===== config.mk =====
export PLATFORM = ihp-sg13g2
export DESIGN_NAME = perf_counter_bank_flat
export DESIGN_NICKNAME = d
export VERILOG_FILES = /design/src/rtl/perf_counter_bank_if.sv /design/src/rtl/perf_counter_bank.sv /design/src/flat_wrapper.sv
export SDC_FILE = /design/constraint.sdc
export NUM_CORES = 1
export LEC_CHECK = 0
export BUFFER_PORTS_ARGS = -buffer_cell sg13g2_buf_4
export CORE_AREA = 20 20 285 288
export CTS_BUF_LIST = sg13g2_buf_4 sg13g2_buf_8 sg13g2_buf_16
export CTS_CLUSTER_SIZE = 6
export DETAILED_ROUTE_END_ITERATION = 8
export DIE_AREA = 0 0 305 308
export GPL_TIMING_DRIVEN = 0
export PLACE_DENSITY_LB_ADDON = 0.25
export SYNTH_ARGS = -nofsm -noshare
export SYNTH_HDL_FRONTEND = slang
export SYNTH_SLANG_ARGS = --single-unit

===== constraint.sdc =====
create_clock -name clk -period 2 [get_ports clk]
set_input_delay 0.4 -clock clk [delete_from_list [all_inputs] [get_ports clk]]
set_output_delay 0.4 -clock clk [all_outputs]
set_load 0.02 [all_outputs]

===== src/rtl/perf_counter_bank_if.sv =====
// Event, control and read-back signals of perf_counter_bank, grouped for the
// CPU event side (master) and the counter bank itself (slave).
interface perf_counter_bank_if #(
   parameter int NUM_CH = 7,
   parameter int CNT_W  = 32
);
   localparam int SEL_W = (NUM_CH > 1) ? $clog2(NUM_CH) : 1;

   // "event" is a reserved word, so the increment strobes are named evt.
   logic [NUM_CH-1:0] ch_en;
   logic [NUM_CH-1:0] evt;
   logic              clear;
   logic              halt;
   logic              snap;
   logic [SEL_W-1:0]  rd_sel;
   logic              rd_shadow;
   logic [CNT_W-1:0]  rd_data;
   logic [NUM_CH-1:0] ovf;
   logic              frozen;

   modport master (
      output ch_en, evt, clear, halt, snap, rd_sel, rd_shadow,
      input  rd_data, ovf, frozen
   );

   modport slave (
      input  ch_en, evt, clear, halt, snap, rd_sel, rd_shadow,
      output rd_data, ovf, frozen
   );
endinterface


===== src/rtl/perf_counter_bank.sv =====
// Bank of NUM_CH event counters with sticky overflow, halt freeze, atomic
// snapshot into shadow registers and a registered indexed read port.
module perf_counter_bank #(
   parameter int NUM_CH   = 7,
   parameter int CNT_W    = 32,
   parameter int SATURATE = 0
) (
   input  logic               clk,
   input  logic               rst,
   perf_counter_bank_if.slave bus
);
   localparam int SEL_W  = (NUM_CH > 1) ? $clog2(NUM_CH) : 1;
   // Read table is padded to a power of two so out-of-range selects hit zero slots.
   localparam int N_SLOT = 1 << SEL_W;

   logic [CNT_W-1:0]  cnt_all    [N_SLOT];
   logic [CNT_W-1:0]  shadow_all [N_SLOT];
   logic [NUM_CH-1:0] ovf_all;

   logic              frozen_q;
   logic              frozen_d;
   logic [CNT_W-1:0]  rd_data_q;
   logic [CNT_W-1:0]  rd_data_d;

   genvar gi;
   generate
      for (gi = 0; gi < N_SLOT; gi++) begin : g_slot
         if (gi < NUM_CH) begin : g_ch
            logic [CNT_W-1:0] cnt_q;
            logic [CNT_W-1:0] cnt_d;
            logic [CNT_W-1:0] shadow_q;
            logic [CNT_W-1:0] shadow_d;
            logic             ovf_q;
            logic             ovf_d;
            logic             inc;

            always_comb begin
               inc      = bus.evt[gi] & bus.ch_en[gi] & ~frozen_q & ~bus.clear;
               cnt_d    = cnt_q;
               ovf_d    = ovf_q;
               // Shadow takes the pre-edge value, so a same-edge increment is excluded.
               shadow_d = bus.snap ? cnt_q : shadow_q;
               if (bus.clear) begin
                  cnt_d = '0;
                  ovf_d = 1'b0;
               end else if (inc) begin
                  if (&cnt_q) begin
                     ovf_d = 1'b1;
                     cnt_d = (SATURATE != 0) ? cnt_q : '0;
                  end else begin
                     cnt_d = cnt_q + CNT_W'(1);
                  end
               end
            end

            always_ff @(posedge clk or negedge rst) begin
               if (!rst) begin
                  cnt_q    <= '0;
                  shadow_q <= '0;
                  ovf_q    <= 1'b0;
               end else begin
                  cnt_q    <= cnt_d;
                  shadow_q <= shadow_d;
                  ovf_q    <= ovf_d;
               end
            end

            assign cnt_all[gi]    = cnt_q;
            assign shadow_all[gi] = shadow_q;
            assign ovf_all[gi]    = ovf_q;
         end else begin : g_pad
            assign cnt_all[gi]    = '0;
            assign shadow_all[gi] = '0;
         end
      end
   endgenerate

   always_comb begin
      frozen_d = frozen_q;
      if (bus.clear) begin
         frozen_d = 1'b0;
      end else if (bus.halt) begin
         frozen_d = 1'b1;
      end
      rd_data_d = bus.rd_shadow ? shadow_all[bus.rd_sel] : cnt_all[bus.rd_sel];
   end

   always_ff @(posedge clk or negedge rst) begin
      if (!rst) begin
         frozen_q  <= 1'b0;
         rd_data_q <= '0;
      end else begin
         frozen_q  <= frozen_d;
         rd_data_q <= rd_data_d;
      end
   end

   assign bus.ovf     = ovf_all;
   assign bus.frozen  = frozen_q;
   assign bus.rd_data = rd_data_q;
endmodule


===== src/flat_wrapper.sv =====
// flat-port wrapper written by rule: the top's interface ports become plain ports
module perf_counter_bank_flat 
#(
   parameter int NUM_CH   = 7,
   parameter int CNT_W    = 32,
   parameter int SATURATE = 0
)
  (clk, rst, bus_ch_en, bus_evt, bus_clear, bus_halt, bus_snap, bus_rd_sel, bus_rd_shadow, bus_rd_data, bus_ovf, bus_frozen);
  perf_counter_bank_if #(.NUM_CH(NUM_CH), .CNT_W(CNT_W)) bus_i ();
  input  logic clk;
  input  logic rst;
  input wire logic [$bits(bus_i.ch_en)-1:0] bus_ch_en;
  input wire logic [$bits(bus_i.evt)-1:0] bus_evt;
  input wire logic [$bits(bus_i.clear)-1:0] bus_clear;
  input wire logic [$bits(bus_i.halt)-1:0] bus_halt;
  input wire logic [$bits(bus_i.snap)-1:0] bus_snap;
  input wire logic [$bits(bus_i.rd_sel)-1:0] bus_rd_sel;
  input wire logic [$bits(bus_i.rd_shadow)-1:0] bus_rd_shadow;
  output wire logic [$bits(bus_i.rd_data)-1:0] bus_rd_data;
  output wire logic [$bits(bus_i.ovf)-1:0] bus_ovf;
  output wire logic [$bits(bus_i.frozen)-1:0] bus_frozen;
  assign bus_i.ch_en = bus_ch_en;
  assign bus_i.evt = bus_evt;
  assign bus_i.clear = bus_clear;
  assign bus_i.halt = bus_halt;
  assign bus_i.snap = bus_snap;
  assign bus_i.rd_sel = bus_rd_sel;
  assign bus_i.rd_shadow = bus_rd_shadow;
  assign bus_rd_data = bus_i.rd_data;
  assign bus_ovf = bus_i.ovf;
  assign bus_frozen = bus_i.frozen;
  perf_counter_bank #(.NUM_CH(NUM_CH), .CNT_W(CNT_W), .SATURATE(SATURATE)) u_core (.clk(clk), .rst(rst), .bus(bus_i));
endmodule

===== ihp-sg13g2_excerpts/config.mk =====
# Excerpt of ihp-sg13g2/config.mk
# A value set with ?= is a default, which the design's own settings replace.
export DONT_USE_CELLS += \
sg13g2_lgcp_1 \
sg13g2_sighold \
sg13g2_slgcp_1 \
sg13g2_dfrbp_2
export IO_PLACER_V ?= Metal2
export IO_PLACER_H ?= Metal3
export CORE_MARGIN ?= 17.5
export PLACE_DENSITY ?= 0.65
export MIN_ROUTING_LAYER    ?= Metal2
export MAX_ROUTING_LAYER    ?= Metal5

===== ihp-sg13g2_excerpts/tech.lef =====
# Excerpt of ihp-sg13g2/lef/sg13g2_tech.lef
LAYER Metal2
  TYPE ROUTING ;
  DIRECTION VERTICAL ;
  PITCH 0.48 ;
  WIDTH 0.20 ;
END Metal2
LAYER Metal3
  TYPE ROUTING ;
  DIRECTION HORIZONTAL ;
  PITCH 0.42 ;
  WIDTH 0.20 ;
END Metal3
LAYER Metal4
  TYPE ROUTING ;
  DIRECTION VERTICAL ;
  PITCH 0.48 ;
  WIDTH 0.20 ;
END Metal4
LAYER Metal5
  TYPE ROUTING ;
  DIRECTION HORIZONTAL ;
  PITCH 0.42 ;
  WIDTH 0.20 ;
END Metal5
# Excerpt of ihp-sg13g2/lef/sg13g2_stdcell.lef
SITE CoreSite
  CLASS CORE ;
  SIZE 0.48 BY 3.78 ;
END CoreSite

===== ihp-sg13g2_excerpts/setRC.tcl =====
# Excerpt of ihp-sg13g2/setRC.tcl
# Resistance in kohm and capacitance in pF, per um of wire. Final timing uses extracted values instead.
set_layer_rc -layer Metal2 -resistance 2.53519E-03 -capacitance 1.69121E-04
set_layer_rc -layer Metal3 -resistance 1.54329E-03 -capacitance 1.82832E-04
set_layer_rc -layer Metal4 -resistance 6.31424E-04 -capacitance 1.66454E-04
set_layer_rc -layer Metal5 -resistance 6.84051E-04 -capacitance 8.57431E-05
set_wire_rc -signal -resistance 2.07259E-03 -capacitance 1.73072E-04
set_wire_rc -clock -resistance 2.48603E-03 -capacitance 1.44812E-04

===== ihp-sg13g2_excerpts/cells.lib =====
/* Excerpt of the cell library that the flow read, with its values unchanged. It holds, for a
   selection of cell families, the type with the most instances after synthesis (run 1). It also
   covers part of the worst setup path after layout (run 1). Delay tables are given for some arcs of
   that path, cut to the rows and columns near its slews and loads. Of an arc's conditions, only
   those that set its delay on the path are kept. Other cells, attributes and tables are omitted. */
/* ihp-sg13g2/lib/sg13g2_stdcell_typ_1p20V_25C.lib */
library (sg13g2_stdcell_typ_1p20V_25C) {
  delay_model : table_lookup;
  capacitive_load_unit (1,pf);
  leakage_power_unit : "1pW";
  time_unit : "1ns";
  voltage_unit : "1V";
  input_threshold_pct_fall : 50;
  input_threshold_pct_rise : 50;
  nom_temperature : 25;
  nom_voltage : 1.2;
  output_threshold_pct_fall : 50;
  output_threshold_pct_rise : 50;
  slew_lower_threshold_pct_fall : 20;
  slew_lower_threshold_pct_rise : 20;
  slew_upper_threshold_pct_fall : 80;
  slew_upper_threshold_pct_rise : 80;
  operating_conditions (sg13g2_stdcell_typ_1p20V_25C) {
    process : 1;
    temperature : 25;
    voltage : 1.2;
  }
  lu_table_template (TIMING_DELAY_7x7ds1) {
    variable_1 : input_net_transition;
    variable_2 : total_output_net_capacitance;
  }
  cell (sg13g2_a21oi_1) {
    area : 9.072;
    pin (Y) {
      direction : "output";
      function : "!((A1*A2)+B1)";
      timing () {
        related_pin : "B1";
        timing_sense : negative_unate;
        timing_type : combinational;
        when : "(A1 * !A2)";
        cell_fall (TIMING_DELAY_7x7ds1) {
          index_1 ("0.0186, 0.0966, 0.174");
          index_2 ("0.001, 0.0234");
          values ( \
            "0.0222611, 0.0743531", \
            "0.0440485, 0.120523", \
            "0.0556424, 0.155019" \
          );
        }
      }
    }
    pin (A1) {
      direction : "input";
      capacitance : 0.00301392;
    }
    pin (A2) {
      direction : "input";
      capacitance : 0.00304949;
    }
    pin (B1) {
      direction : "input";
      capacitance : 0.00287829;
    }
  }
  cell (sg13g2_buf_1) {
    area : 7.2576;
    pin (X) {
      direction : "output";
      function : "A";
      timing () {
        related_pin : "A";
        timing_sense : positive_unate;
        timing_type : combinational;
        cell_rise (TIMING_DELAY_7x7ds1) {
          index_1 ("0.0186, 0.0966, 0.174");
          index_2 ("0.0648, 0.108, 0.18");
          values ( \
            "0.230819, 0.350969, 0.551218", \
            "0.26469, 0.385024, 0.585176", \
            "0.286279, 0.406452, 0.606907" \
          );
        }
      }
    }
    pin (A) {
      direction : "input";
      capacitance : 0.00226339;
    }
  }
  cell (sg13g2_dfrbpq_1) {
    area : 48.9888;
    cell_leakage_power : 510.516;
    pin (Q) {
      direction : "output";
      function : "IQ";
    }
    pin (CLK) {
      direction : "input";
      capacitance : 0.00276968;
    }
    pin (D) {
      direction : "input";
      capacitance : 0.00141962;
    }
    pin (RESET_B) {
      direction : "input";
      capacitance : 0.00508666;
    }
    ff (IQ,IQN) {
      clear : "RESET_B'";
      clocked_on : "CLK";
      next_state : "D";
    }
  }
  cell (sg13g2_mux2_1) {
    area : 18.144;
    cell_leakage_power : 246.339;
    pin (X) {
      direction : "output";
      function : "(!S*A0)+(S*A1)";
      timing () {
        related_pin : "A0";
        timing_sense : positive_unate;
        timing_type : combinational;
        cell_fall (TIMING_DELAY_7x7ds1) {
          index_1 ("0.0186, 0.0966");
          index_2 ("0.001, 0.0234, 0.039");
          values ( \
            "0.0971854, 0.171616, 0.209093", \
            "0.128783, 0.204304, 0.241968" \
          );
        }
      }
    }
    pin (A0) {
      direction : "input";
      capacitance : 0.00278055;
    }
    pin (A1) {
      direction : "input";
      capacitance : 0.00288461;
    }
    pin (S) {
      direction : "input";
      capacitance : 0.00505031;
    }
  }
  cell (sg13g2_mux4_1) {
    area : 38.1024;
    pin (X) {
      direction : "output";
      function : "(A0*(!S0*!S1))+(A1*(S0*!S1))+(A2*(!S0*S1))+(A3*(S0*S1))";
      timing () {
        related_pin : "S0";
        timing_sense : negative_unate;
        timing_type : combinational;
        when : "(A2 * !A3 * S1)";
        cell_fall (TIMING_DELAY_7x7ds1) {
          index_1 ("0.3294, 0.6408, 1.263");
          index_2 ("0.001, 0.0234");
          values ( \
            "0.296848, 0.377372", \
            "0.352369, 0.433161", \
            "0.432988, 0.514317" \
          );
        }
      }
    }
    pin (A0) {
      direction : "input";
      capacitance : 0.0027824;
    }
    pin (A1) {
      direction : "input";
      capacitance : 0.00275974;
    }
    pin (A2) {
      direction : "input";
      capacitance : 0.00278105;
    }
    pin (A3) {
      direction : "input";
      capacitance : 0.00284281;
    }
    pin (S0) {
      direction : "input";
      capacitance : 0.00824878;
    }
    pin (S1) {
      direction : "input";
      capacitance : 0.00501805;
    }
  }
  cell (sg13g2_nor2_1) {
    area : 7.2576;
    cell_leakage_power : 82.9235;
    pin (Y) {
      direction : "output";
      function : "!(A+B)";
      timing () {
        related_pin : "B";
        timing_sense : negative_unate;
        timing_type : combinational;
        cell_rise (TIMING_DELAY_7x7ds1) {
          index_1 ("0.0186, 0.0966, 0.174, 0.3294");
          index_2 ("0.001, 0.0234, 0.039");
          values ( \
            "0.0354437, 0.167884, 0.257977", \
            "0.0583183, 0.203188, 0.293381", \
            "0.0706742, 0.236449, 0.327929", \
            "0.0875366, 0.294866, 0.395804" \
          );
        }
      }
    }
    pin (A) {
      direction : "input";
      capacitance : 0.00304068;
    }
    pin (B) {
      direction : "input";
      capacitance : 0.00291906;
    }
  }
}

Use of the excerpt's cells after synthesis (run 1)
- cells by type (library cell ; number ; area (um2)):
    dfrbpq_1 ; 488 ; 23906.5
    mux2_1 ; 294 ; 5334.3
    nor2_1 ; 225 ; 1633.0
    buf_1 ; 219 ; 1589.4
    a21oi_1 ; 90 ; 816.5
    mux4_1 ; 72 ; 2743.4
    types not in the excerpt (29) ; 945 ; 10585.8
    total ; 2333 ; 46608.9

Cell delays on the worst setup path of the routed design (run 1)
Loads are pin plus wire capacitance. Wire resistance can move a delay away from a plain table lookup.
- path kind: in2reg
- input arrival: 0.4000 ns
- arcs (library cell ; pins ; edge in and out ; wire delay to the input (ns) ; slew at the input (ns) ; fanout ; load (pF) ; cell delay (ns) ; output arrival (ns)):
    buf_2 ; A->X ; rise->rise ; 0.0000 ; 0.0001 ; 4 ; 0.0346 ; 0.0978 ; 0.4978
    buf_2 ; A->X ; rise->rise ; 0.0013 ; 0.0792 ; 2 ; 0.0137 ; 0.1048 ; 0.6040
    buf_1 ; A->X ; rise->rise ; 0.0000 ; 0.0404 ; 8 ; 0.0681 ; 0.2484 ; 0.8525
    buf_2 ; A->X ; rise->rise ; 0.0009 ; 0.2808 ; 3 ; 0.0482 ; 0.2183 ; 1.0717
    buf_1 ; A->X ; rise->rise ; 0.0002 ; 0.1070 ; 8 ; 0.1295 ; 0.4462 ; 1.5181
    mux4_1 ; S0->X ; rise->fall ; 0.0011 ; 0.5270 ; 1 ; 0.0054 ; 0.3481 ; 1.8674
    mux2_1 ; A0->X ; fall->fall ; 0.0000 ; 0.0557 ; 1 ; 0.0289 ; 0.2000 ; 2.0674
    nor2_1 ; B->Y ; fall->rise ; 0.0011 ; 0.1065 ; 1 ; 0.0092 ; 0.1139 ; 2.1824
    a21oi_1 ; B1->Y ; rise->fall ; 0.0001 ; 0.1038 ; 1 ; 0.0072 ; 0.0669 ; 2.2493
- data arrival time: 2.2494 ns
- required time: 2.2654 ns
- setup slack: 0.0160 ns

==> run metrics, run 1 <==
worst-path cell with the longest stage delay sg13g2_buf_1; WP data arrival around 2.3 ns; cell mode on critical path sg13g2_buf_2; Main synth FF type sg13g2_dfrbpq_1; number of detailed-route iterations in the first pass 5; fraction of the mapped netlist area in compound gates under 10%; final layout net count roughly 2700; CP peak stage delay approximately 0.45 ns; Startpoint Class input port; final slew viol count 0; antenna violations before repair 0; Worst Reg-to-Reg Cells 12; pins over their fanout limit 1; layout cell share with drive strength beyond 1 a little over an eighth; Clock Skew about 0.0088 ns; pin count of the biggest net entering global routing 17; mean instance size in the synthesized netlist between 15 and 20 um2; kind of capture point of the worst setup path flop; filler cell count in the final layout 2488; number of distinct library cells after synthesis 35; number of warnings reported in the yosys synthesis log 1; library cell occupying the most area in the post-synthesis netlist sg13g2_dfrbpq_1; number of design-rule violations left by the first detailed-router iteration 1681; Die ar. about 0.094 mm2; share of synthesized area spent on multiplexers around 17%; area overhead of the layout relative to synthesis 15.9%; static leakage approximately 1500 nW; required time reported for the critical path endpoint between 2 and 2.5 ns; highest attainable clock frequency around 500 MHz; crit path to u_core.bus.rd_data[13]$_DFF_PN0_; main combinational cell family by area after synthesis multiplexers; DRC violations left 0; multi-input combinational cell area around 0.019 mm2; worst reg2reg endpoint u_core.g_slot[3].g_ch.cnt_q[23]$_DFFE_PN0P_; portion of synthesized cell area occupied by the leading cell type between 50% and 60%; die span in y a little over 300 um; post-route core utilization 77.2%; number of I/O pins 63; Vias roughly 20000; RePlAce Congestion around 0.48; placed insts between 2000 and 3000; Cells after Synth between 2000 and 2500; Detail Route Antenna Nets 0; Total Routing Usage GR around 15%; slew at the pin closest to its max-slew limit between 0.5 and 0.6 ns; portion of the post-synthesis area used by sequential elements about half; cells along the critical path buf_2 > buf_2 > buf_1 > buf_2 > buf_1 > mux4_1 > mux2_1 > nor2_1 > a21oi_1; hold violation count in the final report 0; fin crit period between 1.5 and 2 ns; most common cell in the synthesized netlist sg13g2_dfrbpq_1; largest voltage drop on the vdd net 8.84 mV; worst relative slew slack between 70 and 80%; number of standard-cell rows in the floorplan 70; Initial Util between 60% and 70%; Port Buffers 56; Bufs and invs on worst path 5; Power per Cell Area 481 mW/mm2; max_cap viols 0; failing checks max-fanout violations; setup repair after global routing missed its margin false; endpoints failing setup 0; post-synthesis share of cell area spent on and, or, nand and nor gates 13.2%; hold-fix buffer count after cts 0; CTS clock-pin slew for the worst setup and hold paths around 0.02 ns; cell type group with the largest total delay on the critical path buffers and inverters; status finished with violations; number of buffers created by CTS 99; number of H-tree levels 4; cell chosen for the clock root sg13g2_buf_8; final critical-path share of the clock period 99.2%; critical register-to-register path startpoint u_core.bus.frozen$_DFFE_PN0P_; global-route wire length before repair ~160000 um; Post-DP HPWL about 84000 um; Crit. path cell count 9; combined area of all synthesized cells between 0.04 and 0.05 mm2; worst hold path class in2reg; horizontal die dimension roughly 310 um; Finished Layout Cells roughly 2700; XOR/XNOR share of the synthesized area between 5 and 6%; Well Taps 0; via count of the first global-routing pass 19837; antenna fix cells 0; via density per instance 7.50; TritonCTS clock tree built; wire per inst a little over 40 um; clock latency reported for the late side of the worst-skew pair 0.41 ns; number of synthesized register bits around 490; top area cells in the synthesized netlist sg13g2_dfrbpq_1 51%, sg13g2_mux2_1 11%, sg13g2_mux4_1 5.9%, sg13g2_xor2_1 4.1%, sg13g2_nor2_1 3.5%; worst setup path startpoint bus_rd_sel[0]; category of the most critical setup path in2reg; maximum buffer depth of the clock tree 3; core box area ~0.07 mm2; register area ~0.024 mm2; global-route congestion overflow total 0; net count after synthesis approximately 2400; routed wire length 112000 um; Clock Sink Count approximately 490; maximum fanout along the worst path 8; Reg2Reg Setup Slack 0.09 ns; list of most frequent post-synthesis cells 488 x sg13g2_dfrbpq_1, 294 x sg13g2_mux2_1, 225 x sg13g2_nor2_1, 219 x sg13g2_buf_1, 131 x sg13g2_xor2_1
routing by layer:
metal   global-route usage [%]  vias up  routed length, um
Metal1                       -     9221                  -
Metal2                    38.9     9787              54600
Metal3                    21.6     1242              44500
Metal4                    3.10       30              12300
Metal5                  0.0472        -                282
power by group:
part           internal [mW]  total (mW)  switching [mW]
Combinational          0.451        1.09           0.636
Sequential              13.3        13.3          0.0186
Clock                   8.14        11.6            3.46
Total                   21.9        26.0            4.11
worst min-delay path by stage:
stage                                                         startpoint                                              to  slack (ns)  depth (start not counted)
final                                                           bus_halt                   u_core.bus.frozen$_DFFE_PN0P_        0.16                          3
after global routing                                            bus_halt                   u_core.bus.frozen$_DFFE_PN0P_        0.12                          3
after CTS                                                       bus_halt                   u_core.bus.frozen$_DFFE_PN0P_        0.11                          3
after detailed placement  u_core.g_slot[2].g_ch.shadow_q[24]$_DFFE_PN0P_  u_core.g_slot[2].g_ch.shadow_q[24]$_DFFE_PN0P_        0.31                          1
after global placement    u_core.g_slot[4].g_ch.shadow_q[15]$_DFFE_PN0P_  u_core.g_slot[4].g_ch.shadow_q[15]$_DFFE_PN0P_        0.31                          1
after floorplan                  u_core.g_slot[4].g_ch.ovf_q$_DFFE_PN0P_         u_core.g_slot[4].g_ch.ovf_q$_DFFE_PN0P_        0.27                          2
kinds of logic (layout without fill, tap and decap cells):
kind of cell	Yosys count	count (layout)
simple gates	671	671
mux	366	366
flops	488	488
xor+xnor	182	182
compound gates	213	213
buf+inv	413	783
through the flow:
step	area, um2	setup WS, ns	power [mW]	hold slack [ns]	setup TNS, ns
finish	54000	0.0160	26.0	0.161	0
global route	54000	0.00792	26.4	0.122	0
CTS	54000	0.0229	25.9	0.108	0
detailed placement	48900	-0.668	14.5	0.309	-18.67
global placement	47400	-1.71	14.4	0.308	-756.73
floorplan	46600	0.569	14.0	0.266	0
layout by cell type, fill, tap and decap left out, drive strengths merged:
cell    count
or2         3
mux2      294
nand3      81
and4        7
dfrbpq    488
xnor2      51
nor2b      38
a21oi      90
inv        33
a21o        5
a221oi     24
nand2b      1
xor2      131
a22oi      32
mux4       72
nor2      227
and2       21
nand2      86
and3       16
nor4       20
nand4     102
o21ai      62
or3        31
nor3       21
or4         8
buf       750
nand3b      9
layout make-up:
type                            count  share of cell area, %
Sequential cell                   488                   44.2
Multi-Input combinational cell   1432                   35.2
Timing Repair Buffer              256                   4.26
Buffer                            381                   6.48
Inverter                           32                  0.322
Clock inverter                      1                 0.0201
Clock buffer                      113                   9.45
worst register-to-register path: cells and delay by family, from the launching register on:
| kind | cells | stage delay, ns |
|---|---|---|
| xor+xnor | 1 | 0.15 |
| buf+inv | 7 | 0.96 |
| simple gates | 4 | 0.47 |
| flops | 1 | 0.21 |
sequential cells by signal (all words and copies together) (netlist names):
signal	cells
u_core.g_slot.g_ch.cnt_q	224
u_core.bus.frozen	1
u_core.bus.rd_data	32
u_core.g_slot.g_ch.shadow_q	224
u_core.g_slot.g_ch.ovf_q	7
repair_timing:
item,in CTS,in global routing
setup endpoints to repair,41,15
setup buffers,2,0
gates resized for setup,8,9
pin swaps,2,2
No activity file was read; power rests on OpenSTA's default activity.
==> inputs of run 2 (changes only) <==
--- a/config.mk
+++ b/config.mk
@@ -6,11 +6,12 @@
 export NUM_CORES = 1
 export LEC_CHECK = 0
 export BUFFER_PORTS_ARGS = -buffer_cell sg13g2_buf_4
-export CORE_AREA = 20 20 285 288
+export CAP_MARGIN = 40
+export CORE_AREA = 18 18 283 286
 export CTS_BUF_LIST = sg13g2_buf_4 sg13g2_buf_8 sg13g2_buf_16
 export CTS_CLUSTER_SIZE = 6
 export DETAILED_ROUTE_END_ITERATION = 8
-export DIE_AREA = 0 0 305 308
+export DIE_AREA = 0 0 301 304
 export GPL_TIMING_DRIVEN = 0
 export PLACE_DENSITY_LB_ADDON = 0.25
 export SYNTH_ARGS = -nofsm -noshare
==> run 2 against run 1 <==
  * The flow finishes with violations (max-fanout violations, negative setup slack)
  * Largest power group unchanged
  * Fmax down 0.95%
  * Non-clock buffer count up 3
  * Combinational power about the same
==> run metrics, run 2 (synthesis results as in run 1) <==
cell chosen for the clock root sg13g2_buf_8; post-route core utilization 77.3%; antenna violations before repair 0; Total Routing Usage GR roughly 16%; required time reported for the critical path endpoint ~2.3 ns; final slew viol count 0; cell depth of the worst hold path 3; largest voltage drop on the vdd net roughly 6.8 mV; RePlAce Congestion 0.483; Port Buffers between 50 and 60; Reg2Reg Setup Slack approximately 0.12 ns; Detail Route Antenna Nets 0; total power of the final layout around 26 mW; max_cap viols 0; DRC violations left 0; Clock Sink Count between 400 and 500; number of buffers created by CTS 99; most frequent standard cell in the layout excluding fill and tap cells sg13g2_dfrbpq_1; number of detailed-route iterations in the first pass 5; Clock Skew about 0.011 ns; static leakage 1450 nW; number of I/O pins 63; least setup slack across all paths after layout -0.00308 ns; category of the most critical setup path in2reg; Power per Cell Area just under 500 mW/mm2; clock latency reported for the late side of the worst-skew pair roughly 0.42 ns; global-route congestion overflow total 0; hold violation count in the final report 0; hold path endpoint u_core.bus.frozen$_DFFE_PN0P_; area overhead of the layout relative to synthesis 16.0%; number of standard-cell rows in the floorplan 70; pins over their fanout limit 1; maximum buffer depth of the clock tree 3; Vias around 20000; worst relative slew slack between 70% and 80%; Worst Reg-to-Reg Cells 12; via count of the first global-routing pass about 20000; Die ar. ~0.09 mm2; hold_ws approximately 0.18 ns; number of H-tree levels 4; Initial Util 66.6%; setup repair after global routing missed its margin false; highest attainable clock frequency 499 MHz; Worst Setup Slack post-DPL -0.620 ns; critical register-to-register path startpoint u_core.bus.frozen$_DFFE_PN0P_; wire per inst between 40 and 50 um; via density per instance 7.57; hold-fix buffer count after cts 0; horizontal die dimension 301 um; Post-DP HPWL roughly 85000 um; CTS clock-pin slew for the worst setup and hold paths 0.02 ns; fin crit period roughly 2.0 ns; layout cell share with drive strength beyond 1 a little over an eighth; die span in y between 300 and 400 um; number of design-rule violations left by the first detailed-router iteration 1866; antenna fix cells 0; global-route wire length before repair ~160000 um; worst hold path class in2reg; maximum fanout along the worst path 8; failing checks max-fanout violations, negative setup slack; worst reg2reg endpoint u_core.g_slot[3].g_ch.cnt_q[22]$_DFFE_PN0P_; slew at the pin closest to its max-slew limit about 0.54 ns; status finished with violations; TritonCTS clock tree built; final critical-path share of the clock period 100%; kind of capture point of the worst setup path flop; top library cells by usage in the layout, fill and taps aside 488 x sg13g2_dfrbpq_1, 410 x sg13g2_buf_1, 294 x sg13g2_mux2_1; final layout net count approximately 2700; routed wire length ~110000 um; Startpoint Class input port; endpoints failing setup 1; WP data arrival about 2.3 ns; hold path startpoint bus_halt; core box area ~0.070 mm2; Well Taps 0; pin count of the biggest net entering global routing 17
[run 2: worst max path at each step]
stage | start | to | slack, ns | depth (start not counted)
4_1_cts | u_core.bus.frozen$_DFFE_PN0P_ | u_core.g_slot[1].g_ch.cnt_q[20]$_DFFE_PN0P_ | 0.007 | 11
3_3_place_gp | rst | u_core.g_slot[6].g_ch.shadow_q[7]$_DFFE_PN0P_ | -1.79 | 1
5_1_grt | bus_rd_sel[0] | u_core.bus.rd_data[11]$_DFF_PN0_ | 0.01 | 9
2_1_floorplan | bus_rd_sel[0] | u_core.bus.rd_data[20]$_DFF_PN0_ | 0.57 | 7
3_5_place_dp | bus_rd_shadow | u_core.bus.rd_data[16]$_DFF_PN0_ | -0.62 | 9
6_report | bus_rd_sel[0] | u_core.bus.rd_data[13]$_DFF_PN0_ | -0.003 | 9
[run 2: per-stage QoR]
stage	area, um2	instances	setup TNS (ns)
2_1_floorplan	46600	2333	0
3_3_place_gp	47400	2389	-761.42
3_5_place_dp	48900	2589	-21.09
4_1_cts	54000	2703	0
5_1_grt	54100	2706	0
6_report	54100	2706	-0.00308
[run 2: what timing repair did]
action / CTS / global route
gates resized for setup: 11 / 6
endpoints found under the setup margin: 35 / 17
pin swaps: 1 / 1
setup buffers: 0 / 3
[run 2: area by class of cell]
class                      count  area [um2]
buffer                       381        3500
timing repair buffer         259        2330
clock buffer                 113        5100
inverter                      32         174
clock inverter                 1        10.9
sequential                   488       23900
multi-input combinational   1432       19000
fill                        2511       15900
[run 2: metal layers]
metal,part of all wire [%],up-vias,routed length (um),track usage (%)
Metal2,50,9961,55600,40.0
Metal4,10,20,11700,2.60
Metal5,0.20,-,223,0.0529
Metal1,-,9244,-,-
Metal3,40,1255,44200,22.1
[run 2: worst max-delay path, stage by stage]
cell	delay, ns
sg13g2_buf_2	0.11
sg13g2_buf_2	0.12
sg13g2_buf_1	0.24
sg13g2_buf_2	0.22
sg13g2_buf_1	0.45
sg13g2_mux4_1	0.35
sg13g2_mux2_1	0.18
sg13g2_nor2_1	0.11
sg13g2_a21oi_1	0.07
[run 2: power breakdown]
| part | switching (mW) | total (mW) | internal [mW] |
|---|---|---|---|
| Combinational | 0.634 | 1.09 | 0.452 |
| Sequential | 0.0193 | 13.3 | 13.3 |
| Clock | 3.46 | 11.6 | 8.14 |
==> inputs of run 3 (changes only) <==
--- a/config.mk
+++ b/config.mk
@@ -13,7 +13,7 @@
 export DETAILED_ROUTE_END_ITERATION = 8
 export DIE_AREA = 0 0 301 304
 export GPL_TIMING_DRIVEN = 0
-export PLACE_DENSITY_LB_ADDON = 0.25
+export PLACE_DENSITY = 0.91
 export SYNTH_ARGS = -nofsm -noshare
 export SYNTH_HDL_FRONTEND = slang
 export SYNTH_SLANG_ARGS = --single-unit
==> run 3 against run 2 <==
  * The flow still finishes with violations (max-fanout violations, negative setup slack)
  * Clock-buffer cell count unchanged
  * Non-clock buffer count increased by 2
  * Flip-flop and latch count unchanged
  * Largest cell class unchanged
  * Global-route usage increased by 1.8 points
==> run metrics, run 3 (synthesis results as in run 1) <==
status finished with violations; failing checks max-fanout violations, negative setup slack; Initial Util between 60 and 70%; worst hold path class in2reg; Finished Layout Cells 2708; global-route congestion overflow total 0; Vias 22188; number of design-rule violations left by the first detailed-router iteration about 2500; via density per instance roughly 8; Well Taps 0; TritonCTS clock tree built; final slew viol count 0; layout cell share with drive strength beyond 1 a little over an eighth; number of detailed-route iterations in the first pass 5; DRC violations left 0; total power of the final layout about 26 mW; antenna violations before repair 0; critical register-to-register path startpoint u_core.g_slot[4].g_ch.cnt_q[9]$_DFFE_PN0P_; pins over their fanout limit 1; Total Routing Usage GR 17.5%; category of the most critical setup path in2reg; top library cells by usage in the layout, fill and taps aside 488 x sg13g2_dfrbpq_1, 408 x sg13g2_buf_1, 294 x sg13g2_mux2_1; hold path startpoint bus_halt; die span in y around 300 um; static leakage ~1500 nW; Detail Route Antenna Nets 0; final critical-path share of the clock period 100%; slew at the pin closest to its max-slew limit around 0.52 ns; placed insts 2590; cell chosen for the clock root sg13g2_buf_8; via count of the first global-routing pass 21041; clock latency reported for the late side of the worst-skew pair about 0.42 ns; WP data arrival between 2 and 2.5 ns; final layout net count ~2700; endpoints failing setup 1; number of H-tree levels 4; highest attainable clock frequency 500 MHz; kind of capture point of the worst setup path flop; worst setup path startpoint bus_rd_sel[0]; least setup slack across all paths after layout -0.000252 ns; maximum buffer depth of the clock tree 3; hold_ws approximately 0.16 ns; area overhead of the layout relative to synthesis 16.1%; Power per Cell Area 483 mW/mm2; required time reported for the critical path endpoint around 2.3 ns; pin count of the biggest net entering global routing 17; RePlAce Congestion roughly 0.49; wire per inst ~46 um; most frequent standard cell in the layout excluding fill and tap cells sg13g2_dfrbpq_1; CTS clock-pin slew for the worst setup and hold paths ~0.02 ns; horizontal die dimension 301 um; maximum fanout along the worst path 8; hold violation count in the final report 0; antenna fix cells 0; Clock Sink Count about 490; Startpoint Class input port; core box area roughly 0.07 mm2; number of buffers created by CTS approximately 100; routed wire length roughly 120000 um; Port Buffers between 50 and 60; setup repair after global routing missed its margin false; global-route wire length before repair approximately 180000 um; largest voltage drop on the vdd net between 15 and 20 mV; number of standard-cell rows in the floorplan 70; worst relative slew slack between 70% and 80%; post-route setup TNS -0.000252 ns; Clock Skew 0.0110 ns; hold-fix buffer count after cts 0; Post-DP HPWL between 80000 and 90000 um; Die ar. 0.0915 mm2; fin crit period 2.00 ns; max_cap viols 0; number of I/O pins 63
-- run 3: worst max-delay path, stage by stage --
cell and delay [ns]:
sg13g2_buf_2 0.09, sg13g2_buf_2 0.11, sg13g2_buf_1 0.26, sg13g2_buf_2 0.22, sg13g2_buf_1 0.40, sg13g2_mux4_1 0.36
sg13g2_a21oi_1 0.30, sg13g2_o21ai_1 0.14
-- run 3: worst paths after layout --
check / to / slack (ns) / cells after the start
setup / recovery: u_core.bus.rd_data[9]$_DFF_PN0_ / -0.0003 / 8
hold / removal: u_core.bus.frozen$_DFFE_PN0P_ / 0.16 / 3
setup reg to reg: u_core.g_slot[4].g_ch.cnt_q[22]$_DFFE_PN0P_ / 0.10 / 11
hold reg to reg: u_core.g_slot[0].g_ch.shadow_q[6]$_DFFE_PN0P_ / 0.32 / 1
max in group asynchronous: u_core.g_slot[2].g_ch.shadow_q[9]$_DFFE_PN0P_ / 0.52 / 6
min in group asynchronous: u_core.g_slot[6].g_ch.ovf_q$_DFFE_PN0P_ / 0.54 / 3
-- run 3: routing by layer --
layer / vias to the layer above / global-route usage, % / wire length (um)
Metal5: - / 0.0680 / 814
Metal4: 107 / 5.34 / 21000
Metal3: 2219 / 22.8 / 45700
Metal2: 10636 / 44.3 / 57400
Metal1: 9226 / - / -
-- run 3: per-stage QoR --
| step | setup WS, ns | area [um2] | utilization [%] |
|---|---|---|---|
| after detailed placement | -0.624 | 48900 | 69.8 |
| after global routing | 0.0230 | 54100 | 77.3 |
| after global placement | -1.77 | 47400 | 67.8 |
| after CTS | -0.0682 | 54000 | 77.2 |
| after floorplan | 0.569 | 46600 | - |
| final | -0.000252 | 54100 | 77.3 |
-- run 3: cell type report --
type,count,area (um2)
Inverter,32,174
Timing Repair Buffer,261,2360
Fill cell,2259,15900
Clock buffer,113,5100
Clock inverter,1,10.9
Sequential cell,488,23900
Buffer,381,3500
Multi-Input combinational cell,1432,19100
-- run 3: timing repair --
action	CTS	global route
setup endpoints to repair	40	40
pin swaps	1	4
setup buffers	1	3
resized for setup	9	12
gates cloned	0	0
-- run 3: where the power goes --
group / internal, mW / total [mW] / switching [mW]
clock: 8.15 / 11.7 / 3.58
combinational: 0.452 / 1.11 / 0.659
sequential: 13.3 / 13.3 / 0.0197
